==> src/rtl/mcs4_timing_pkg.sv <==
// Shared MCS-4 instruction timing definitions: subcycle phase codes and
// the sync-decoder lock states. Used by both the CPU-side phase generator
// and the peripheral-side sync decoder.
package mcs4_timing_pkg;

    // Subcycle phase codes, in bus order.
    localparam logic [2:0] PH_A1 = 3'd0;
    localparam logic [2:0] PH_A2 = 3'd1;
    localparam logic [2:0] PH_A3 = 3'd2;
    localparam logic [2:0] PH_M1 = 3'd3;
    localparam logic [2:0] PH_M2 = 3'd4;
    localparam logic [2:0] PH_X1 = 3'd5;
    localparam logic [2:0] PH_X2 = 3'd6;
    localparam logic [2:0] PH_X3 = 3'd7;

    // Sync decoder lock states.
    localparam logic [0:0] ST_HUNT   = 1'b0;
    localparam logic [0:0] ST_LOCKED = 1'b1;

    // One-hot strobe vector for a phase code; bit index equals phase code.
    function automatic logic [7:0] phase_onehot(input logic [2:0] ph);
        phase_onehot = 8'b0000_0001 << ph;
    endfunction

endpackage

==> src/rtl/mcs4_clk_edge.sv <==
// clk1 rising-boundary detector. The history register comes out of reset
// high so a clk1 that is already high at reset release is not mistaken
// for a new subcycle.
module mcs4_clk_edge (
    input  logic sysclk,
    input  logic reset,
    input  logic clk1,
    output logic boundary
);

    logic clk1_d;

    // Registered copy of clk1, forced high while in reset.
    always_ff @(posedge sysclk) begin
        if (reset) begin
            clk1_d <= 1'b1;
        end else begin
            clk1_d <= clk1;
        end
    end

    assign boundary = clk1 & ~clk1_d;

endmodule

==> src/rtl/mcs4_sync_decoder.sv <==
// Peripheral-side MCS-4 sync decoder. Rebuilds the eight-subcycle
// instruction timing (A1..X3) from clk1/clk2 and the CPU SYNC strobe,
// and reports lock status and SYNC timing violations.
module mcs4_sync_decoder
    import mcs4_timing_pkg::*;
#(
    parameter int MISS_LIMIT = 2
) (
    input  logic       sysclk,
    input  logic       reset,
    input  logic       clk1,
    input  logic       clk2,
    input  logic       sync,
    output logic       a1,
    output logic       a2,
    output logic       a3,
    output logic       m1,
    output logic       m2,
    output logic       x1,
    output logic       x2,
    output logic       x3,
    output logic [2:0] phase,
    output logic       locked,
    output logic       sync_err
);

    localparam logic [3:0] MISS_LIM = 4'(MISS_LIMIT);

    logic       boundary;
    logic       sync_q;
    logic       sync_seen;
    logic [0:0] state;
    logic [0:0] state_nx;
    logic [2:0] phase_r;
    logic [2:0] phase_nx;
    logic [2:0] miss_cnt;
    logic [2:0] miss_nx;
    logic [3:0] miss_inc;
    logic       err_nx;
    logic [7:0] strobe_r;
    logic [7:0] strobe_nx;

    mcs4_clk_edge u_clk_edge (
        .sysclk   (sysclk),
        .reset    (reset),
        .clk1     (clk1),
        .boundary (boundary)
    );

    // SYNC only counts while clk2 is low.
    assign sync_q   = sync & ~clk2;
    assign miss_inc = {1'b0, miss_cnt} + 4'd1;

    // Sticky SYNC flag; a boundary consumes it, and a qualified sample on
    // the boundary edge itself belongs to the subcycle that is starting.
    always_ff @(posedge sysclk) begin
        if (reset) begin
            sync_seen <= 1'b0;
        end else if (boundary) begin
            sync_seen <= sync_q;
        end else if (sync_q) begin
            sync_seen <= 1'b1;
        end
    end

    // Next-state decision, evaluated only on a clk1 boundary.
    always_comb begin
        state_nx = state;
        phase_nx = phase_r;
        miss_nx  = miss_cnt;
        err_nx   = 1'b0;
        if (boundary) begin
            case (state)
                ST_HUNT: begin
                    if (sync_seen) begin
                        state_nx = ST_LOCKED;
                        phase_nx = PH_A1;
                        miss_nx  = 3'd0;
                    end
                end
                default: begin
                    if (sync_seen) begin
                        // Normal realignment at X3, or early SYNC anywhere else.
                        err_nx   = (phase_r != PH_X3);
                        phase_nx = PH_A1;
                        miss_nx  = 3'd0;
                    end else if (phase_r != PH_X3) begin
                        phase_nx = phase_r + 3'd1;
                    end else begin
                        // Expected SYNC did not arrive during X3.
                        err_nx = 1'b1;
                        if (miss_inc >= MISS_LIM) begin
                            state_nx = ST_HUNT;
                            phase_nx = PH_A1;
                            miss_nx  = 3'd0;
                        end else begin
                            phase_nx = PH_A1;
                            miss_nx  = miss_inc[2:0];
                        end
                    end
                end
            endcase
        end
        strobe_nx = (state_nx == ST_LOCKED) ? phase_onehot(phase_nx) : 8'd0;
    end

    // Lock state, phase, miss counter and registered outputs.
    always_ff @(posedge sysclk) begin
        if (reset) begin
            state    <= ST_HUNT;
            phase_r  <= PH_A1;
            miss_cnt <= 3'd0;
            strobe_r <= 8'd0;
            sync_err <= 1'b0;
        end else begin
            state    <= state_nx;
            phase_r  <= phase_nx;
            miss_cnt <= miss_nx;
            strobe_r <= strobe_nx;
            sync_err <= err_nx;
        end
    end

    assign {x3, x2, x1, m2, m1, a3, a2, a1} = strobe_r;
    assign phase  = phase_r;
    assign locked = (state == ST_LOCKED);

endmodule
==> config.mk <==
export PLATFORM = ihp-sg13g2
export DESIGN_NAME = mcs4_sync_decoder
export DESIGN_NICKNAME = d
export VERILOG_FILES = /design/src/rtl/mcs4_timing_pkg.sv /design/src/rtl/mcs4_clk_edge.sv /design/src/rtl/mcs4_sync_decoder.sv
export SDC_FILE = /design/constraint.sdc
export NUM_CORES = 1
export LEC_CHECK = 0
export BUFFER_PORTS_ARGS = -buffer_cell sg13g2_buf_1
export CAP_MARGIN = 20
export CORE_AREA = 20 20 83 86
export CTS_BUF_LIST = sg13g2_buf_16
export DETAILED_ROUTE_END_ITERATION = 16
export DIE_AREA = 0 0 103 106
export SETUP_SLACK_MARGIN = 0.4
export SLEW_MARGIN = 25
export SYNTH_ARGS = -nofsm -noshare
export SYNTH_HDL_FRONTEND = slang
export SYNTH_SLANG_ARGS = --single-unit
==> constraint.sdc <==
create_clock -name sysclk -period 0.9 [get_ports sysclk]
set_input_delay 0.18 -clock sysclk [delete_from_list [all_inputs] [get_ports sysclk]]
set_output_delay 0.18 -clock sysclk [all_outputs]
set_load 0.01 [all_outputs]
==> impl_metrics.ini, run 1 <==
[global_routing]
grt_pass1_vias = 783
antenna_found_initial = 0
grt_overflow = 0
grt_max_degree = 8
grt_util_all_layers = 0.03930
grt_pass1_wl_um = 4586

[critical_path]
worst-setup-path-type = reg2reg
worstReg2RegStart = phase[0]
crit_path_max_fanout = 5
crit_path_start = phase[0]
cp-end-kind = flip-flop
required_ns = 0.89
worst_setup_path_start_kind = flip-flop
worstPathArrival_ns = 0.99
ff2ff_path_depth = 6
r2r-end = strobe_r[1]
reg2reg_slack_ns = -0.09
cp-endpoint = strobe_r[1]

[min_path]
hold_path.class = in2reg

[cells_and_area]
layout-drive-gt1-share = 0.3529
nNetsFinal = 157
antenna_cells = 0
final_common_cell = buf_1
multi_input_area_um2 = 602.4
num-fill-cells = 202
mostFrequentLayoutCells = buf_1, buf_2, tiehi
ff_latch_area_um2 = 791.1
post-route-util = 0.6245
area_growth_pct = 70.25

[floorplanning]
die_w_um = 103
taps = 0
start_util = 0.3668
core_mm2 = 0.003774
row_count = 16
ios = 18
fp.dieH_um = 106
die-area_mm2 = 0.01092

[drt]
dr.pass1.iters = 4
ant_nets = 0
wire_per_inst_um = 22.24
drt-initial-drc-count = 55
wl_um = 3403
vias = 787
viasPerCell = 5.144
route.detailed.drc = 0

[yosys]
synth.top_cell.area_share = 0.5662
syn-cell-area_mm2 = 0.001384
synth.distinct_cells = 25
synthTopCellsByArea = dfrbpq_1, nor4_1, nand2_1
ys_ff_latch = 16
synth_cells = 77
yosysWarnings = 1
synth-seq-area-share = 0.5662
synth_area_per_cell_um2 = 17.98
synth_top_area_cell = dfrbpq_1

[placed_design]
dp_hpwl_um = 2170
pre_cts_ws_ns = -0.1301
gp_congestion = 0.4883
io_buffers = 17

[outcome]
violations = negative setup slack
status = complete, but fails checks

[job]
drv_cap = 0

[sta]
fin_crit_ns = 0.9931
relSlewSlack = 0.9333
setup_violations = 12
clock_skew_ns = 0.001351
min_period_over_period = 1.103
fmax_mhz = 1007
fin_ws_ns = -0.09311
tightest_slew_ns = 0.1673
finalMaxSlewViolations = 0
drv_fanout = 0
hold_viol = 0
rsz0062_at_grt = true

[clock_tree]
cts_made_buffers = 5
cts_sinks = 16
cts_tree = done
cts-root-buf = buf_16
clk_pin_slew_ns = 0.02
h-tree-depth = 2
clock_path_buffers = 2
clk_latency_ns = 0.13

[power_and_ir_drop]
power.total_w = 0.002126
leakage_nw = 105.9
powerDensity_mw_per_mm2 = 902.1
ir_drop_mv = 17.72
==> per-layer routing <==
layer   GRT usage  vias up  routed length (um)
Metal5          0        -                   0
Metal4          0        0                 227
Metal3    0.05727       34                1220
Metal2     0.1076      330                1955
Metal1          -      423                   -
==> where the power goes <==
group	switching (W)	total, W	internal [W]
clock	0.000256	0.00107	0.000817
combinational	0.0000426	0.0000773	0.0000347
sequential	0.00000386	0.000976	0.000972
total	0.000303	0.00213	0.00182
==> cells by family after synthesis <==
kind of cell / after synthesis / share of synthesized area
other cells: 1 / 0.005243
flops: 16 / 0.5662
buf+inv: 8 / 0.06554
compound gates: 11 / 0.08902
xor+xnor: 1 / 0.01049
simple gates: 40 / 0.2635
==> Yosys cell counts, drive strengths merged <==
| cell type | count |
|---|---|
| nor2b | 2 |
| or3 | 1 |
| and2 | 1 |
| xnor2 | 1 |
| nand4 | 1 |
| dfrbpq | 16 |
| o21ai | 3 |
| tiehi | 1 |
| nor3 | 5 |
| nand3 | 4 |
| nor2 | 7 |
| a21oi | 1 |
| nand2 | 7 |
| nand3b | 1 |
| buf | 3 |
| or2 | 1 |
| and3 | 1 |
| a22oi | 4 |
| a221oi | 3 |
| inv | 5 |
| or4 | 1 |
| nor4 | 5 |
| nand2b | 3 |
==> worst min-delay path by stage <==
stage | startpoint | to | slack [ns] | depth (start not counted)
2_1_floorplan | reset | phase[1] | 0.23 | 1
3_3_place_gp | miss_cnt[0] | miss_cnt[0] | 0.36 | 2
3_5_place_dp | miss_cnt[0] | miss_cnt[0] | 0.38 | 2
4_1_cts | sync | sync_seen | 0.26 | 3
5_1_grt | sync | sync_seen | 0.28 | 3
6_report | sync | sync_seen | 0.27 | 3
==> critical path: stages, from the launching register on <==
cell and delay (ns):
dfrbpq_2 0.20, nand3_1 0.12, buf_2 0.11, nand3_1 0.07, nand3_1 0.14, buf_4 0.12
nor4_2 0.09
==> registers in the layout, indices dropped and copies added, names as in the netlist <==
register,flops
strobe_r,8
phase,3
locked,1
miss_cnt,1
sync_err,1
sync_seen,1
u_clk_edge.clk1_d,1
==> stage by stage <==
step	setup TNS (ns)	hold slack, ns	cell area, um^2	instances
6_report	-0.5940	0.2655	2357	153
4_1_cts	-0.1532	0.2626	2145	144
2_1_floorplan	-0.1420	0.2327	1506	92
3_3_place_gp	-0.4482	0.3632	1749	131
3_5_place_dp	-0.7855	0.3796	1749	131
5_1_grt	-1.578	0.2756	2357	153
==> cell type report <==
class                           count  area share
Clock buffer                        5     0.09623
Inverter                            5     0.01309
Clock inverter                      3    0.006928
Timing Repair Buffer               56      0.2433
Sequential cell                    16      0.3356
Tie cell                           16     0.04927
Multi-Input combinational cell     52      0.2556
==> timing repair <==
item / 4_1_cts / 5_1_grt
hold buffers: 0 / 0
resized for setup: 28 / 19
gates cloned: 0 / 0
setup buffers: 5 / 9
pin swaps: 12 / 19
setup endpoints to repair: 29 / 28
Power figures use the tool's default switching activity.
==> inputs of run 2 (changes only) <==
==> constraint.sdc (replaced) <==
create_clock -name sysclk -period 0.9 [get_ports sysclk]
set_input_delay 0.18 -clock sysclk [delete_from_list [all_inputs] [get_ports sysclk]]
set_output_delay 0.18 -clock sysclk [all_outputs]
set_load 0.1 [all_outputs]
==> impl_metrics.ini, run 2 (synthesized netlist as in run 1, its figures left out) <==
[drt]
dr.pass1.iters = 4
metal3_length_um = 1306
wl_metal4_um = 132
wire_per_inst_um = 21.95
ant_nets = 0
drt-initial-drc-count = 74
route.detailed.drc = 0
vias = 800
wl_metal2_um = 1942
wl_um = 3381
viasPerCell = 5.195

[power_and_ir_drop]
leakage_nw = 96.12
ir_drop_mv = 3.213
powerDensity_mw_per_mm2 = 740.4

[sta]
fmax_mhz = 1042
holdWs_ns = 0.2642
clock_skew_ns = 0.001720
fin_ws_ns = -0.05972
fin_crit_ns = 0.9597
setup_violations = 12
tightest_slew_ns = 0.1627
hold_viol = 0
min_period_over_period = 1.066
finalMaxSlewViolations = 0
rsz0062_at_grt = true
relSlewSlack = 0.9351
drv_fanout = 0

[critical_path]
worst-setup-path-type = reg2reg
cp-end-kind = flip-flop
worstPathArrival_ns = 0.97
worst_setup_path_start_kind = flip-flop
crit_path_max_fanout = 5
required_ns = 0.91

[cells_and_area]
largest_reg_flops = 8
design_area_mm2 = 0.002919
antenna_cells = 0
area_growth_pct = 110.9
final_common_cell = buf_1
post-route-util = 0.7736
nNetsFinal = 159
layoutNonFillerInstCount = 154
mostFrequentLayoutCells = buf_1, buf_16, tiehi
top_register = strobe_r
layout-drive-gt1-share = 0.4221

[clock_tree]
cts_sinks = 16
cts_tree = done
h-tree-depth = 2
cts_made_buffers = 5
clk_latency_ns = 0.13
clk_pin_slew_ns = 0.02
clock_path_buffers = 2
cts-root-buf = buf_16

[floorplanning]
start_util = 0.3668
row_count = 16
taps = 0
die_w_um = 103
die-area_mm2 = 0.01092
fp.dieH_um = 106
core_mm2 = 0.003774
ios = 18

[global_routing]
grt_util_all_layers = 0.04672
grt_overflow = 0
grt_pass1_vias = 793
grt_pass1_wl_um = 5234
antenna_found_initial = 0
grt_max_degree = 9

[placed_design]
io_buffers = 17
gp_congestion = 0.4984
placed_cell_area_mm2 = 0.001869
pre_cts_ws_ns = -0.2185
post-place-cells = 131
dp_hpwl_um = 2205

[job]
drv_cap = 0

[outcome]
violations = negative setup slack
status = complete, but fails checks

[min_path]
hold_path.class = in2reg
-- run 2: changes by cell type in the layout (fill, tap and decap cells not counted), moves of 2 or more --
cell,delta
buf_16,+14
buf_4,-2
dfrbpq_2,+9
buf_2,-11
dfrbpq_1,-9
buf_8,+3
buf_1,-2
-- run 2: final timing paths --
kind                               start     endpoint  slack [ns]  cells past startpoint
worst max-delay path            phase[0]  strobe_r[4]       -0.06                      5
worst min-delay path                sync    sync_seen        0.26                      3
worst max register to register  phase[0]  strobe_r[4]       -0.06                      5
worst min register to register  phase[1]  strobe_r[1]        0.37                      2
-- run 2: area by class of cell --
type | count | area [um^2]
Tie cell | 16 | 116.1
Sequential cell | 16 | 807.4
Clock buffer | 5 | 226.8
Multi-Input combinational cell | 52 | 587.9
Inverter | 5 | 34.47
Fill cell | 138 | 854.6
Clock inverter | 2 | 10.89
Timing Repair Buffer | 58 | 1136
-- run 2: where the power goes --
| group | total, W | internal (W) | switching, W |
|---|---|---|---|
| clock | 0.00108 | 0.000813 | 0.000265 |
| combinational | 0.000105 | 0.0000517 | 0.0000529 |
| sequential | 0.000979 | 0.000974 | 0.00000453 |
| total | 0.00216 | 0.00184 | 0.000322 |
-- run 2: timing repair --
action	CTS	global route
hold buffers	0	0
resized for setup	49	17
setup buffers	7	9
pin swaps	3	10
endpoints found under the setup margin	29	28
-- run 2: worst max-delay path: stages (launching register included) --
cell	delay (ns)
dfrbpq_2	0.22
nand3_1	0.13
or4_1	0.19
and3_2	0.14
buf_1	0.09
nor3_2	0.07
-- run 2: through the flow --
| step | power, W | TNS (ns) |
|---|---|---|
| final | 0.002161 | -0.4784 |
| after global routing | 0.002211 | -1.192 |
| after CTS | 0.002140 | -0.3261 |
| after detailed placement | 0.001048 | -1.440 |
| after global placement | 0.001046 | -0.7767 |
| after floorplan | 0.001023 | -2.105 |
-- run 2: routing by layer --
metal	GRT usage	up-vias	share of wire
Metal5	0	-	0
Metal4	0	0	0.039
Metal3	0.06057	20	0.39
Metal2	0.1384	353	0.57
Metal1	-	427	-
==> inputs of run 3 (changes only) <==
--- a/config.mk
+++ b/config.mk
@@ -5,12 +5,12 @@
 export SDC_FILE = /design/constraint.sdc
 export NUM_CORES = 1
 export LEC_CHECK = 0
-export BUFFER_PORTS_ARGS = -buffer_cell sg13g2_buf_1
 export CAP_MARGIN = 20
 export CORE_AREA = 20 20 83 86
 export CTS_BUF_LIST = sg13g2_buf_16
 export DETAILED_ROUTE_END_ITERATION = 16
 export DIE_AREA = 0 0 103 106
+export DONT_BUFFER_PORTS = 1
 export SETUP_SLACK_MARGIN = 0.4
 export SLEW_MARGIN = 25
 export SYNTH_ARGS = -nofsm -noshare
==> impl_metrics.ini, run 3 (synthesized netlist as in run 1, its figures left out) <==
[clock_tree]
h-tree-depth = 2
cts_made_buffers = 5
cts_tree = done
cts-root-buf = buf_16
cts_sinks = 16
clock_path_buffers = 2
clk_latency_ns = 0.13
clk_pin_slew_ns = 0.02

[critical_path]
worst-setup-path-type = reg2reg
crit_path_max_fanout = 5
slowest_stage = dfrbpq_1
cp-end-kind = flip-flop
worst_setup_path_start_kind = flip-flop
crit_chain = nand2b_2 > buf_2 > o21ai_1 > a22oi_1 > buf_1 > nor4_2
slowest_delay_ns = 0.17
critPathBufInv = 2
crit_family = simple AND/OR/NAND/NOR gates
worstPathArrival_ns = 0.99
reg2reg_slack_ns = -0.09
required_ns = 0.89

[drt]
drt-initial-drc-count = 45
wl_metal4_um = 49
wire_per_inst_um = 20.68
dr.pass1.iters = 4
route.detailed.drc = 0
wl_um = 2937
wl_metal2_um = 1664
metal3_length_um = 1222
ant_nets = 0
vias = 711
viasPerCell = 5.007

[power_and_ir_drop]
leakage_nw = 110.0
powerDensity_mw_per_mm2 = 888.7
ir_drop_mv = 6.054

[sta]
fin_ws_ns = -0.09362
fmax_mhz = 1006
hold_viol = 0
relSlewSlack = 0.9135
min_period_over_period = 1.104
drv_fanout = 0
rsz0062_at_grt = true
fin_crit_ns = 0.9936
setup_total_negative_slack_ns = -0.5895
finalMaxSlewViolations = 0
tightest_slew_ns = 0.2169
clock_skew_ns = 0.002357
setup_violations = 12

[floorplanning]
die_w_um = 103
taps = 0
core_mm2 = 0.003774
die-area_mm2 = 0.01092
start_util = 0.3668
ios = 18
fp.dieH_um = 106
row_count = 16

[cells_and_area]
area_growth_pct = 72.08
largest_reg_flops = 8
final_common_cell = buf_1
num-fill-cells = 189
multi_input_area_um2 = 604.2
antenna_cells = 0
ff_latch_area_um2 = 807.4
top_register = strobe_r
mostFrequentLayoutCells = buf_1, tiehi, dfrbpq_2
nNetsFinal = 147
layout-drive-gt1-share = 0.3732

[placed_design]
pre_cts_ws_ns = -0.07639
io_buffers = 0
gp_congestion = 0.4927
dp_hpwl_um = 2018

[global_routing]
antenna_found_initial = 0
grt_pass1_wl_um = 4492
grt_max_degree = 10
grt_pass1_vias = 732
grt_util_all_layers = 0.03969
grt_overflow = 0

[outcome]
violations = negative setup slack
status = complete, but fails checks

[min_path]
hold_path.class = in2reg

[job]
drv_cap = 0
[run 3: cell count changes in the layout (fill, tap and decap cells not counted), sizes merged]
| cell | delta |
|---|---|
| buf | -12 |
[run 3: metrics by stage]
stage               power, W  hold slack (ns)  cell area [um^2]  cells  utilization
global route        0.002177          0.09272              2382    142       0.6313
global placement    0.001035           0.2382              1673    113       0.4433
detailed placement  0.001035           0.2395              1673    113       0.4433
finish              0.002117          0.09818              2382    142       0.6313
floorplan           0.001023           0.2327              1517     92            -
CTS                 0.002123          0.09762              2201    131       0.5832
[run 3: layout make-up]
class                      instances  area share
inverter                           5     0.01295
tie                               16     0.04874
clock inverter                     2    0.004570
timing repair buffer              46      0.2460
sequential                        16      0.3389
multi-input combinational         52      0.2536
clock buffer                       5     0.09520
[run 3: worst paths after layout]
| kind | start | to | depth (start not counted) |
|---|---|---|---|
| worst max-delay path | u_clk_edge.clk1_d | strobe_r[3] | 6 |
| worst min-delay path | reset | phase[1] | 1 |
| worst max register to register | u_clk_edge.clk1_d | strobe_r[3] | 6 |
| worst min register to register | miss_cnt[0] | miss_cnt[0] | 3 |
[run 3: per-layer routing]
layer | GRT usage | vias to the layer above | share of wire
Metal1 | - | 400 | -
Metal2 | 0.1030 | 301 | 0.57
Metal3 | 0.06188 | 10 | 0.42
Metal4 | 0 | 0 | 0.017
Metal5 | 0 | - | 0
[run 3: what timing repair did]
action | in CTS | in global routing
gates resized for setup | 22 | 18
hold buffers | 0 | 0
hold endpoints to repair | 0 | 0
cloned | 0 | 0
endpoints found under the setup margin | 28 | 28
setup buffers | 11 | 11
pin swaps | 12 | 14
[run 3: where the power goes]
part | switching [W] | internal, W | total, W
registers | 0.00000746 | 0.000974 | 0.000982
logic | 0.0000417 | 0.0000357 | 0.0000774
clock network | 0.000245 | 0.000813 | 0.00106
total | 0.000294 | 0.00182 | 0.00212
